===== src/rtl/seg7_capture_if.sv =====
// Bundle of pin-side inputs and decoded outputs for seg7_capture.
// update is a single-cycle strobe with no back-pressure: a consumer must sample value/digit_valid in that cycle.
interface seg7_capture_if #(
    parameter int DIGITS = 4
);
    logic [6:0]          abcdefg_in;
    logic [DIGITS-1:0]   digit_in;
    logic                clear_error;
    logic [4*DIGITS-1:0] value;
    logic [DIGITS-1:0]   digit_valid;
    logic                update;
    logic                bad_pattern;

    modport master (
        output abcdefg_in, digit_in, clear_error,
        input  value, digit_valid, update, bad_pattern
    );

    modport slave (
        input  abcdefg_in, digit_in, clear_error,
        output value, digit_valid, update, bad_pattern
    );
endinterface


===== src/rtl/seg7_capture.sv =====
// Samples a multiplexed 7-segment display from pins, waits for a stable pattern,
// and decodes it back to a hex nibble per digit position.
module seg7_capture #(
    parameter int DIGITS        = 4,
    parameter int STABLE_CYCLES = 16
) (
    input  logic          clk,
    input  logic          reset,
    seg7_capture_if.slave bus
);
    localparam int W  = DIGITS + 7;
    localparam int CW = $clog2(STABLE_CYCLES + 1);

    logic [W-1:0]        sync1, s, s_prev;
    logic [CW-1:0]       cnt;
    logic [4*DIGITS-1:0] value_r;
    logic [DIGITS-1:0]   valid_r;
    logic                update_r;
    logic                bad_r;

    logic [DIGITS-1:0]   sel;
    logic [6:0]          pat;
    logic                sel_onehot;
    logic                capture;
    logic [4:0]          dec;

    // Returns {known, nibble}; unknown patterns decode to 0.
    function automatic logic [4:0] decode(input logic [6:0] p);
        case (p)
            7'b1111110: decode = {1'b1, 4'h0};
            7'b0110000: decode = {1'b1, 4'h1};
            7'b1101101: decode = {1'b1, 4'h2};
            7'b1111001: decode = {1'b1, 4'h3};
            7'b0110011: decode = {1'b1, 4'h4};
            7'b1011011: decode = {1'b1, 4'h5};
            7'b1011111: decode = {1'b1, 4'h6};
            7'b1110000: decode = {1'b1, 4'h7};
            7'b1111111: decode = {1'b1, 4'h8};
            7'b1111011: decode = {1'b1, 4'h9};
            7'b1110111: decode = {1'b1, 4'hA};
            7'b0011111: decode = {1'b1, 4'hB};
            7'b1001110: decode = {1'b1, 4'hC};
            7'b0111101: decode = {1'b1, 4'hD};
            7'b1001111: decode = {1'b1, 4'hE};
            7'b1000111: decode = {1'b1, 4'hF};
            default:    decode = 5'b0;
        endcase
    endfunction

    always_comb begin
        sel        = s[W-1:7];
        pat        = s[6:0];
        sel_onehot = (sel != '0) && ((sel & (sel - DIGITS'(1))) == '0);
        // cnt saturates at STABLE_CYCLES, so this fires once per stable period.
        capture    = (s == s_prev) && (cnt == CW'(STABLE_CYCLES - 1));
        dec        = decode(pat);
    end

    always_ff @(posedge clk) begin
        if (reset) begin
            sync1    <= '0;
            s        <= '0;
            s_prev   <= '0;
            cnt      <= '0;
            value_r  <= '0;
            valid_r  <= '0;
            update_r <= 1'b0;
            bad_r    <= 1'b0;
        end else begin
            sync1    <= {bus.digit_in, bus.abcdefg_in};
            s        <= sync1;
            s_prev   <= s;
            update_r <= 1'b0;

            if (s != s_prev)
                cnt <= '0;
            else if (cnt != CW'(STABLE_CYCLES))
                cnt <= cnt + CW'(1);

            if (bus.clear_error)
                bad_r <= 1'b0;

            // A zero or multi-hot select is a blanking interval and is ignored.
            if (capture && sel_onehot) begin
                for (int i = 0; i < DIGITS; i++) begin
                    if (sel[i]) begin
                        if (dec[4]) begin
                            value_r[4*i +: 4] <= dec[3:0];
                            valid_r[i]        <= 1'b1;
                            update_r          <= 1'b1;
                        end else if (pat == 7'b0) begin
                            valid_r[i] <= 1'b0;
                        end else begin
                            valid_r[i] <= 1'b0;
                            bad_r      <= 1'b1;
                        end
                    end
                end
            end
        end
    end

    assign bus.value       = value_r;
    assign bus.digit_valid = valid_r;
    assign bus.update      = update_r;
    assign bus.bad_pattern = bad_r;
endmodule


===== src/flat_wrapper.sv =====
// flat-port wrapper written by rule: the top's interface ports become plain ports
module seg7_capture_flat 
#(
    parameter int DIGITS        = 4,
    parameter int STABLE_CYCLES = 16
)
  (clk, reset, bus_abcdefg_in, bus_digit_in, bus_clear_error, bus_value, bus_digit_valid, bus_update, bus_bad_pattern);
  seg7_capture_if #(.DIGITS(DIGITS)) bus_i ();
  input  logic clk;
  input  logic reset;
  input wire logic [$bits(bus_i.abcdefg_in)-1:0] bus_abcdefg_in;
  input wire logic [$bits(bus_i.digit_in)-1:0] bus_digit_in;
  input wire logic [$bits(bus_i.clear_error)-1:0] bus_clear_error;
  output wire logic [$bits(bus_i.value)-1:0] bus_value;
  output wire logic [$bits(bus_i.digit_valid)-1:0] bus_digit_valid;
  output wire logic [$bits(bus_i.update)-1:0] bus_update;
  output wire logic [$bits(bus_i.bad_pattern)-1:0] bus_bad_pattern;
  assign bus_i.abcdefg_in = bus_abcdefg_in;
  assign bus_i.digit_in = bus_digit_in;
  assign bus_i.clear_error = bus_clear_error;
  assign bus_value = bus_i.value;
  assign bus_digit_valid = bus_i.digit_valid;
  assign bus_update = bus_i.update;
  assign bus_bad_pattern = bus_i.bad_pattern;
  seg7_capture #(.DIGITS(DIGITS), .STABLE_CYCLES(STABLE_CYCLES)) u_core (.clk(clk), .reset(reset), .bus(bus_i));
endmodule

===== config.mk =====
export PLATFORM = ihp-sg13g2
export DESIGN_NAME = seg7_capture_flat
export DESIGN_NICKNAME = d
export VERILOG_FILES = /design/src/rtl/seg7_capture_if.sv /design/src/rtl/seg7_capture.sv /design/src/flat_wrapper.sv
export SDC_FILE = /design/constraint.sdc
export NUM_CORES = 1
export LEC_CHECK = 0
export ABC_AREA = 1
export BUFFER_PORTS_ARGS = -buffer_cell sg13g2_buf_2
export CAP_MARGIN = 20
export CORE_MARGIN = 17
export CORE_UTILIZATION = 55
export CTS_CLUSTER_SIZE = 5
export DETAILED_ROUTE_END_ITERATION = 8
export HOLD_SLACK_MARGIN = 0.06
export PLACE_DENSITY = 0.84
export SYNTH_ARGS = -nofsm -noshare
export SYNTH_HDL_FRONTEND = slang
export SYNTH_SLANG_ARGS = --single-unit

===== constraint.sdc =====
create_clock -name clk -period 1.6 [get_ports clk]
set_clock_uncertainty 0.15 [all_clocks]
set_input_delay 0.16 -clock clk [delete_from_list [all_inputs] [get_ports clk]]
set_output_delay 0.16 -clock clk [all_outputs]
set_load 0.02 [all_outputs]

### Yosys cells after proc, flatten, opt, wreduce, memory -nomap -nowiden

Index checks and enable logic that the tools add are counted.

| word-level totals | value |
|---|---|
| flip-flop bits (word level) | 60 |
| word-level logic and storage cells | 78 |

| operators by class | value |
|---|---|
| $add $sub $neg | 2 |
| eq/ne operators | 20 |
| mux-type cells | 24 |
| bitwise operators | 2 |
| reductions and logical operators | 16 |

Operator list:

| kind | number |
|---|---|
| equality test 7 bit, second input constant | 12 |
| case mux 5 bit (16 select lines) | 1 |
| 2-to-1 mux 1 bit | 23 |
| equality test 7 x 6 -> 1 bit, second input constant | 3 |
| AND reduction 3 bit | 4 |
| equality test 11 bit | 1 |
| != test 11 bit | 1 |
| AND reduction 2 bit | 4 |
| equality test 7 x 5 -> 1 bit, second input constant | 1 |
| logical NOT 7 bit | 1 |
| adder 5 x 1 -> 5 bit, second input constant | 1 |
| equality test 5 x 4 -> 1 bit, second input constant | 1 |
| != test 5 bit, second input constant | 1 |
| bitwise AND 4 bit | 1 |
| logical NOT 4 bit | 1 |
| nonzero test 4 bit | 1 |
| OR reduction 2 bit | 2 |
| subtractor 4 x 1 -> 4 bit, second input constant | 1 |
| logical AND 1 bit | 3 |
| inverter 1 bit | 1 |

### Longest topological paths before layout

Gate-level depths: netlist (run 1).

| logic depth | value |
|---|---|
| depth in word-level cells | 15 |
| gate-level depth with buffers | 13 |
| gate-level depth less buffers | 12 |

### Least setup slack after synthesis (run 1)

Ideal clock, no wire load.

| timing path | value |
|---|---|
| kind | reg2reg |
| start | register u_core.s[3] |
| end | register u_core.value_r[4], in the netlist u_core.bus.value[4] |
| arrival time | 1102 ps |
| required time | 1330 ps |
| slack | 227 ps |
| cell stages (with the launch flop) | 12 |
| path buffers | 1 |
| clock period less this slack | 1373 ps |
| cells stage by stage | dfrbpq_1 nand2_1 nor2_1 nand3_1 nand3_1 nor2_1 nand2_1 buf_2 nand2_2 inv_2 nor2_1 nor2_1 |

| on the way | value |
|---|---|
| word-level cells in the longest chain between the ends | 4 |
| elaborated cells on any way between the ends | 21 |
| classes of those cells | 17 x eq/ne; 1 x mux; 3 x reduce/logical |

RTL lines:

| what | RTL line | RTL |
|---|---|---|
| start, declared | seg7_capture.sv:14 | `logic [W-1:0] sync1, s, s_prev;` |
| start signal, assigned | seg7_capture.sv:71 | `s <= sync1;` |
| parallel branches: the longest is 4 deep, another holds case mux 5 bit (16 select lines) | - |  |
| end signal, assigned by index | seg7_capture.sv:88 | `value_r[4*i +: 4] <= dec[3:0];` |
| end, declared | seg7_capture.sv:16 | `logic [4*DIGITS-1:0] value_r;` |

Parallel ways; which one is timed is not known.
A chain may end at the register's enable or synchronous reset.

### Final worst setup path (run 1)

| timing path | value |
|---|---|
| start | register u_core.cnt[1] |
| end | register u_core.value_r[5], in the netlist u_core.bus.value[5] |

| on the way | value |
|---|---|
| word-level cells in the longest chain between the ends | 4 |

RTL lines:

| what | RTL line | RTL |
|---|---|---|
| start, declared | seg7_capture.sv:15 | `logic [CW-1:0] cnt;` |
| start signal, assigned | seg7_capture.sv:78 | `cnt <= cnt + CW'(1);` |
| equality test 5 x 4 -> 1 bit | seg7_capture.sv:55 | `capture = (s == s_prev) && (cnt == CW'(STABLE_CYCLES - 1));` |
| logical AND 1 bit | seg7_capture.sv:55 |  |
| logical AND 1 bit | seg7_capture.sv:84 | `if (capture && sel_onehot) begin` |
| AND reduction 3 bit (no line) | - |  |

No other way between the ends.

==> flow_metrics.env, run 1 <==
export IMPL_hold_violations=0
export IMPL_globalRouteOverflowTotal=0
export IMPL_syn_avg_cell_area_sq_um=16.4
export IMPL_period_minus_slack_ns=1.52
export IMPL_drv_slew=0
export IMPL_initialDrtViolationCount=165
export IMPL_power_leakage_nw=171
export IMPL_rows=24
export IMPL_synth_area_sq_um=5010
export IMPL_powerDensity_nw_per_um2=511
export IMPL_worstPathRequired_ns=1.65
export IMPL_insertion_delay_ns=0.33
export IMPL_grt_usage_pct=7.53
export IMPL_crit_path_start_kind="register"
export IMPL_hpwl_mm=6.16
export IMPL_worst_pin_slew_ns=0.217
export IMPL_rsz0062_at_grt="yes"
export IMPL_multi_input_area_sq_um=1890
export IMPL_cp_max_fo=6
export IMPL_synthSimpleGateAreaFrac_pct=29.8
export IMPL_gp_congestion=0.489
export IMPL_htreeDepth=4
export IMPL_n_fill_cell=351
export IMPL_n_tap_cell=0
export IMPL_core_area_sq_um=8620
export IMPL_cts_buffers=17
export IMPL_die_w_um=129
export IMPL_fin_hold_ws_ns=0.107
export IMPL_finalWirelength_mm=8.70
export IMPL_violations="fanout limit"
export IMPL_cts_sinks=60
export IMPL_synth_comb_area_leader="simple AND/OR/NAND/NOR gates"
export IMPL_worstSetupEndpointType="register"
export IMPL_netlist_instances=306
export IMPL_layout_drive_gt1_share_pct=20.6
export IMPL_seqCellArea_sq_um=2940
export IMPL_path_class="register to register"
export IMPL_drtPass1Iterations=4
export IMPL_synthXorXnorAreaFrac_pct=3.18
export IMPL_relSlewSlack_pct=91.3
export IMPL_grt_max_degree=17
export IMPL_drv_cap=0
export IMPL_n_antenna_cell=0
export IMPL_nNetsFinal=463
export IMPL_clock_path_buffers=2
export IMPL_clk_pin_slew_ns=0.03
export IMPL_die_height_um=129
export IMPL_final_util_pct=76.6
export IMPL_syn_to_final_growth_pct=31.7
export IMPL_synth_warnings=1
export IMPL_synth_mux_area_share_pct=0
export IMPL_fin_crit_sh_pct=94.8
export IMPL_synth_compound_area_share_pct=3.65
export IMPL_antenna_found_initial=0
export IMPL_fmax_ghz=0.660
export IMPL_dieArea_sq_um=16800
export IMPL_cts_tree="built"
export IMPL_grt_pass1_wl_mm=13.4
export IMPL_vias_per_cell=5.09
export IMPL_final_cell_mix="tiehi (60), dfrbpq_1 (57), nor2_1 (49)"
export IMPL_yosysSeqAreaShare_pct=58.6
export IMPL_routed_via_count=2296
export IMPL_io_pins=36
export IMPL_setup_viol=0
export IMPL_cts_root_buf="buf_4"
export IMPL_wl_per_cell_um=19.3
export IMPL_fanout_violations=1
export IMPL_grt_pass1_vias=2199
export IMPL_synth_cell_types=23
export IMPL_hold_path_class="register to register"
export IMPL_final_antenna_net_count=0
export IMPL_drc=0
export IMPL_io_buffers=35
export IMPL_initial_core_util_pct=58.1
export IMPL_ys_ff_latch=60
export IMPL_status="finished with violations"
export IMPL_worstPathArrival_ns=1.57
export IMPL_layout_commonest_cell="tiehi"
export IMPL_ir_worst_vdd_uv=9810
## state kept, by name, indices dropped and copies added (netlist names)
name                    count
u_core.s                   11
u_core.bus.update           1
u_core.bus.bad_pattern      1
u_core.bus.digit_valid      4
u_core.s_prev              11
u_core.bus.value           16
u_core.cnt                  5
u_core.sync1               11
## power breakdown
part | total [mW] | switching, mW | internal [mW]
clock network | 1.16 | 0.402 | 0.758
registers | 2.08 | 0.0136 | 2.07
logic | 0.137 | 0.0721 | 0.0647
## metrics by stage
step | worst slack, ns | instance area, sq um | TNS, ns | std cells | power (mW)
final | 0.0838 | 6600 | 0 | 451 | 3.38
after global routing | -0.0287 | 6600 | -0.0759 | 451 | 3.48
after CTS | 0.000972 | 6470 | 0 | 444 | 3.39
after detailed placement | 0.0285 | 5790 | 0 | 406 | 2.20
after global placement | 0.133 | 5790 | 0 | 406 | 2.20
after floorplan | 0.227 | 5440 | 0 | 365 | 2.17
## logic make-up after synthesis
logic type,Yosys count
buffers and inverters,35
XOR/XNOR,11
AND/OR/NAND/NOR,179
other,1
AO/OA/AOI/OAI,20
flip-flops,60
## worst max-delay path: stages, from the launching register on
cell      delay, ns
dfrbpq_1       0.19
nand2_2        0.06
nor2_2         0.07
inv_1          0.07
nor2_2         0.10
nand2_2        0.06
nand2b_2       0.18
nor3_2         0.23
nand2_2        0.12
inv_2          0.05
nor2_1         0.04
nor2_1         0.07
## cell usage after synthesis
library cell	number	area share (%)
dfrbpq_1	60	59
nor2_1	52	7.5
nand2_1	50	7.2
inv_1	24	2.6
nor2b_1	22	4.0
nand3_1	19	3.4
a21oi_1	16	2.9
nor3_1	12	2.2
xnor2_1	10	2.9
nor2_2	8	1.7
nand2b_1	6	1.1
buf_1	5	0.72
inv_2	4	0.58
nand2_2	4	0.87
nor3_2	4	1.3
o21ai_1	3	0.54
a22oi_1	1	0.22
and2_1	1	0.18
buf_2	1	0.18
buf_8	1	0.47
nand2b_2	1	0.29
tiehi	1	0.14
xor2_1	1	0.29
## final cells by class
type / count / area share, %
Sequential cell: 60 / 44.6
Multi-Input combinational cell: 210 / 28.6
Timing Repair Buffer: 72 / 11.5
Tie cell: 60 / 6.59
Clock buffer: 17 / 5.93
Inverter: 28 / 2.42
Clock inverter: 4 / 0.330
## repair_timing
action,CTS,global route
hold buffers,16,0
endpoints found under the hold margin,32,0
setup buffers,1,7
gates resized for setup,0,19
endpoints found under the setup margin,1,22
pin swaps,1,5
## per-layer routing
layer / GRT usage [%] / vias up / wire [um]
Metal2: 21.1 / 964 / 5000
Metal5: 0 / - / 24
Metal1: - / 1235 / -
Metal4: 0.257 / 6 / 479
Metal3: 10.1 / 91 / 3200
## worst paths after layout
check             slack, ns                  end  depth (start not counted)            start
hold reg to reg        0.11          u_core.s[6]                          1  u_core.sync1[6]
setup reg to reg       0.08  u_core.bus.value[5]                         11    u_core.cnt[1]
setup / recovery       0.08  u_core.bus.value[5]                         11    u_core.cnt[1]
hold / removal         0.11          u_core.s[6]                          1  u_core.sync1[6]
(Power assumes the default switching activity.)
==> inputs of run 2 (changes only) <==
Clock period 1.6 ns to 1.68 ns, I/O delays scaled along.
==> run 2 against run 1 <==
  * The run still ends with fanout limit unresolved
  * Maximum frequency decreased by 4.5%
  * Core utilization decreased by 1.6 points
  * Sequential power down 5%
  * Setup slack improved by 0.0079 ns
  * Combinational power is 9% lower
  * Die area stayed put
  * Via count down 2.9%
  * Hold slack worse by 0.0018 ns
  * Critical path type unchanged
  * Highest routed layer is now Metal4
==> flow_metrics.env, run 2 (synthesized netlist as in run 1, its figures left out) <==
export IMPL_insertion_delay_ns=0.34
export IMPL_path_class="register to register"
export IMPL_hold_path_class="register to register"
export IMPL_grt_usage_pct=7.47
export IMPL_drv_slew=0
export IMPL_initialDrtViolationCount=200
export IMPL_finalWirelength_mm=8.31
export IMPL_violations="fanout limit"
export IMPL_grt_pass1_wl_mm=13.5
export IMPL_worst_pin_slew_ns=0.232
export IMPL_hold_violations=0
export IMPL_final_cell_mix="dfrbpq_1 (60), tiehi (60), nor2_1 (52)"
export IMPL_grt_pass1_vias=2284
export IMPL_routed_via_count=2229
export IMPL_initial_core_util_pct=58.1
export IMPL_cts_sinks=60
export IMPL_n_fill_cell=364
export IMPL_die_w_um=129
export IMPL_power_frac_seq_pct=61.4
export IMPL_clk_pin_slew_ns=0.03
export IMPL_ir_worst_vdd_uv=4910
export IMPL_powerDensity_nw_per_um2=498
export IMPL_sw_frac_of_total_pct=14.7
export IMPL_cts_buffers=17
export IMPL_dieArea_sq_um=16800
export IMPL_cp_max_fo=6
export IMPL_n_tap_cell=0
export IMPL_io_pins=36
export IMPL_gp_congestion=0.489
export IMPL_fmax_ghz=0.630
export IMPL_setup_viol=0
export IMPL_worstPathArrival_ns=1.65
export IMPL_fin_hold_ws_ns=0.106
export IMPL_grt_max_degree=17
export IMPL_n_antenna_cell=0
export IMPL_status="finished with violations"
export IMPL_nNetsFinal=454
export IMPL_drc=0
export IMPL_power_switching_mw=0.472
export IMPL_rows=24
export IMPL_rsz0062_at_grt="yes"
export IMPL_clkPwrFrac_pct=34.7
export IMPL_period_minus_slack_ns=1.59
export IMPL_tns_ns=0
export IMPL_globalRouteOverflowTotal=0
export IMPL_core_area_sq_um=8620
export IMPL_largest_reg_flops=16
export IMPL_power_mw=3.22
export IMPL_syn_to_final_growth_pct=29.0
export IMPL_io_buffers=35
export IMPL_fin_crit_sh_pct=94.5
export IMPL_die_height_um=129
export IMPL_antenna_found_initial=0
export IMPL_worstSetupEndpointType="register"
export IMPL_relSlewSlack_pct=90.8
export IMPL_slowest_delay_ns=0.24
export IMPL_wl_per_cell_um=18.8
export IMPL_drtPass1Iterations=4
export IMPL_crit_path_start_kind="register"
export IMPL_p_int_mw=2.75
export IMPL_power_leakage_nw=177
export IMPL_layout_drive_gt1_share_pct=17.9
export IMPL_pwr_share_comb_pct=3.9
export IMPL_final_antenna_net_count=0
export IMPL_hpwl_mm=6.27
export IMPL_fanout_violations=1
export IMPL_cts_root_buf="buf_4"
export IMPL_worstPathRequired_ns=1.75
export IMPL_cp_slowest_cell="nor3_2"
export IMPL_worstPathCellList="nand2_1, nor2_2, inv_1, nor2_1, nand2_1, nand2b_2, nor3_2, nand2_2, inv_2, nor2_1, nor2_2"
export IMPL_drv_cap=0
export IMPL_htreeDepth=4
export IMPL_clock_path_buffers=2
export IMPL_vias_per_cell=5.04
export IMPL_cts_tree="built"
==> run 2: what timing repair did <==
action	4_1_cts	5_1_grt
endpoints found under the setup margin	0	16
resized for setup	0	4
setup buffers	0	3
hold buffers	15	0
hold endpoints to repair	44	0
==> run 2: area by class of cell <==
| class | count | area (sq um) | area share (%) |
|---|---|---|---|
| Sequential cell | 60 | 2940 | 45.5 |
| Clock buffer | 17 | 392 | 6.06 |
| Tie cell | 60 | 435 | 6.74 |
| Inverter | 28 | 160 | 2.47 |
| Clock inverter | 4 | 21.8 | 0.337 |
| Multi-Input combinational cell | 210 | 1850 | 28.6 |
| Timing Repair Buffer | 63 | 668 | 10.3 |
==> run 2: worst max-delay path: cells and delay by family, from the launching register on <==
kind	cells	cell delay, ns
AND/OR/NAND/NOR	9	1.02
flip-flops	1	0.19
buffers and inverters	2	0.11
==> run 2: metrics by stage <==
stage	area, sq um	utilization (%)	cells	setup slack, ns
floorplan	5440	-	365	0.307
global placement	5760	66.9	403	0.169
detailed placement	5760	66.9	403	0.0868
CTS	6420	74.5	439	0.0441
global route	6460	75.0	442	-0.0214
finish	6460	75.0	442	0.0916
==> run 2: path summary, 6_finish.rpt <==
path                                 startpoint                   to  slack, ns  cells past startpoint
worst min register to register  u_core.sync1[2]          u_core.s[2]       0.11                      1
worst max-delay path              u_core.cnt[0]  u_core.bus.value[1]       0.09                     11
worst max register to register    u_core.cnt[0]  u_core.bus.value[1]       0.09                     11
worst min-delay path            u_core.sync1[2]          u_core.s[2]       0.11                      1
==> run 2: routing by layer <==
metal | global-route usage, % | routed length (um) | vias up
Metal1 | - | - | 1213
Metal2 | 19.6 | 4740 | 952
Metal3 | 11.0 | 3180 | 64
Metal4 | 0.343 | 391 | 0
Metal5 | 0 | 0 | -
==> run 2: power by group through the flow <==
stage | Combinational (mW) | Sequential, mW | Clock (mW)
after floorplan | 0.0747 | 1.99 | 0
after global placement | 0.0967 | 2.00 | 0
after detailed placement | 0.0989 | 2.00 | 0
after CTS | 0.120 | 1.98 | 1.14
after global routing | 0.141 | 1.98 | 1.21
final | 0.125 | 1.98 | 1.12
==> inputs of run 3 (changes only) <==
Settings changed: PLACE_DENSITY 0.84 to 0.79.
==> run 3 against run 2 <==
  * The run still ends with fanout limit unresolved
  * Final area rose by 2.6%
  * Setup slack improved by 0.020 ns
  * Total power rose by 0.68%
==> flow_metrics.env, run 3 (synthesized netlist as in run 1, its figures left out) <==
export IMPL_fin_hold_ws_ns=0.108
export IMPL_drc=0
export IMPL_relSlewSlack_pct=91.4
export IMPL_finalWorstSetupSlack_ns=0.112
export IMPL_ir_worst_vdd_uv=3380
export IMPL_nNetsFinal=468
export IMPL_reg2regPathDepth=11
export IMPL_globalRouteOverflowTotal=0
export IMPL_hpwl_mm=5.99
export IMPL_violations="fanout limit"
export IMPL_hold_violations=0
export IMPL_die_height_um=129
export IMPL_clk_pin_slew_ns=0.03
export IMPL_final_antenna_net_count=0
export IMPL_r2r_start="u_core.cnt[0]"
export IMPL_pwr_share_comb_pct=4.3
export IMPL_io_pins=36
export IMPL_routed_via_count=2241
export IMPL_grt_pass1_vias=2292
export IMPL_io_buffers=35
export IMPL_final_cell_mix="tiehi (60), dfrbpq_1 (59), nor2_1 (52)"
export IMPL_path_class="register to register"
export IMPL_power_leakage_nw=171
export IMPL_grt_usage_pct=7.90
export IMPL_cp_startpoint="u_core.cnt[0]"
export IMPL_wl_metal3_mm=3.40
export IMPL_sw_frac_of_total_pct=14.9
export IMPL_worstPathRequired_ns=1.74
export IMPL_worstReg2RegEnd="u_core.bus.value[9]"
export IMPL_initialDrtViolationCount=116
export IMPL_cts_tree="built"
export IMPL_antenna_found_initial=0
export IMPL_cp_depth=11
export IMPL_dieArea_sq_um=16800
export IMPL_drtPass1Iterations=4
export IMPL_worstPathCellList="nand2_1, nor2_2, inv_1, nor2_1, nand2_1, nand2b_2, nor3_2, buf_1, nand3_1, nand2_1, nor2_2"
export IMPL_fanout_violations=1
export IMPL_routed_wl_metal4_um=467
export IMPL_final_util_pct=76.9
export IMPL_n_tap_cell=0
export IMPL_n_antenna_cell=0
export IMPL_initial_core_util_pct=58.1
export IMPL_clock_path_buffers=2
export IMPL_gp_congestion=0.497
export IMPL_setup_viol=0
export IMPL_grt_max_degree=17
export IMPL_layout_drive_gt1_share_pct=17.5
export IMPL_powerDensity_nw_per_um2=489
export IMPL_cp_slowest_cell="dfrbpq_1"
export IMPL_cts_buffers=17
export IMPL_htreeDepth=4
export IMPL_status="finished with violations"
export IMPL_worst_pin_slew_ns=0.216
export IMPL_drv_slew=0
export IMPL_period_minus_slack_ns=1.57
export IMPL_cp_max_fo=6
export IMPL_hold_path_class="register to register"
export IMPL_die_w_um=129
export IMPL_worstPathArrival_ns=1.63
export IMPL_layout_commonest_cell="tiehi"
export IMPL_slowest_delay_ns=0.21
export IMPL_worstSetupEndpointType="register"
export IMPL_grt_pass1_wl_mm=14.0
export IMPL_rows=24
export IMPL_tns_ns=0
export IMPL_fin_cells=456
export IMPL_cts_root_buf="buf_4"
export IMPL_place_ws_ns=0.0901
export IMPL_path_buf_inv=2
export IMPL_cts_sinks=60
export IMPL_drt_metal2_wl_mm=5.19
export IMPL_drv_cap=0
export IMPL_power_switching_mw=0.483
export IMPL_insertion_delay_ns=0.33
export IMPL_fin_crit_sh_pct=93.3
export IMPL_finalWirelength_mm=9.05
export IMPL_power_frac_seq_pct=61.1
export IMPL_cp_common_cell="nand2_1"
export IMPL_rrSetupSlack_ns=0.11
export IMPL_crit_family="simple AND/OR/NAND/NOR gates"
export IMPL_wl_per_cell_um=19.9
export IMPL_dp_cells=404
export IMPL_cp_endpoint="u_core.bus.value[9]"
export IMPL_clkPwrFrac_pct=34.6
export IMPL_p_int_mw=2.76
export IMPL_largest_reg_flops=16
export IMPL_crit_path_start_kind="register"
export IMPL_core_area_sq_um=8620
export IMPL_fmax_ghz=0.638
export IMPL_syn_to_final_growth_pct=32.3
export IMPL_vias_per_cell=4.91
run 3: cell types whose count changed in the layout (fill, tap and decap cells not counted), sizes merged:
cell | previous run | this run
dlygate4sd3 | 15 | 22
buf | 65 | 72
run 3: area by class of cell:
cell class | instances | area (sq um)
clock buffer | 17 | 392
multi-input combinational | 210 | 1850
clock inverter | 4 | 21.8
timing repair buffer | 77 | 835
inverter | 28 | 160
fill | 355 | 1990
sequential | 60 | 2940
tie | 60 | 435
run 3: repair_timing:
item | 4_1_cts | 5_1_grt
hold buffers | 22 | 0
setup buffers | 0 | 9
resized for setup | 0 | 5
endpoints found under the setup margin | 0 | 22
endpoints found under the hold margin | 17 | 0
run 3: worst min-delay path by stage:
stage / startpoint / to / slack [ns] / cells after the start
4_1_cts: u_core.sync1[7] / u_core.s[7] / 0.1 / 1
5_1_grt: u_core.sync1[6] / u_core.s[6] / 0.11 / 1
2_1_floorplan: u_core.sync1[0] / u_core.s[0] / 0.1 / 1
3_3_place_gp: u_core.sync1[0] / u_core.s[0] / 0.1 / 1
6_report: u_core.sync1[4] / u_core.s[4] / 0.11 / 1
3_5_place_dp: u_core.sync1[7] / u_core.s[7] / 0.1 / 1
run 3: metal layers:
metal	global-route usage, %	part of all wire [%]
Metal5	0	0
Metal4	0.829	5.2
Metal3	11.1	38
Metal2	20.9	57
run 3: power by group through the flow:
stage | logic [mW] | registers [mW] | clock network [mW]
floorplan | 0.0747 | 1.99 | 0
global placement | 0.0968 | 2.00 | 0
detailed placement | 0.0991 | 2.00 | 0
CTS | 0.130 | 1.98 | 1.14
global route | 0.156 | 1.98 | 1.20
finish | 0.140 | 1.98 | 1.12
run 3: stage by stage:
stage,instance area (sq um),power (mW)
finish,6630,3.24
global route,6630,3.34
CTS,6540,3.25
detailed placement,5770,2.10
global placement,5770,2.09
floorplan,5440,2.07
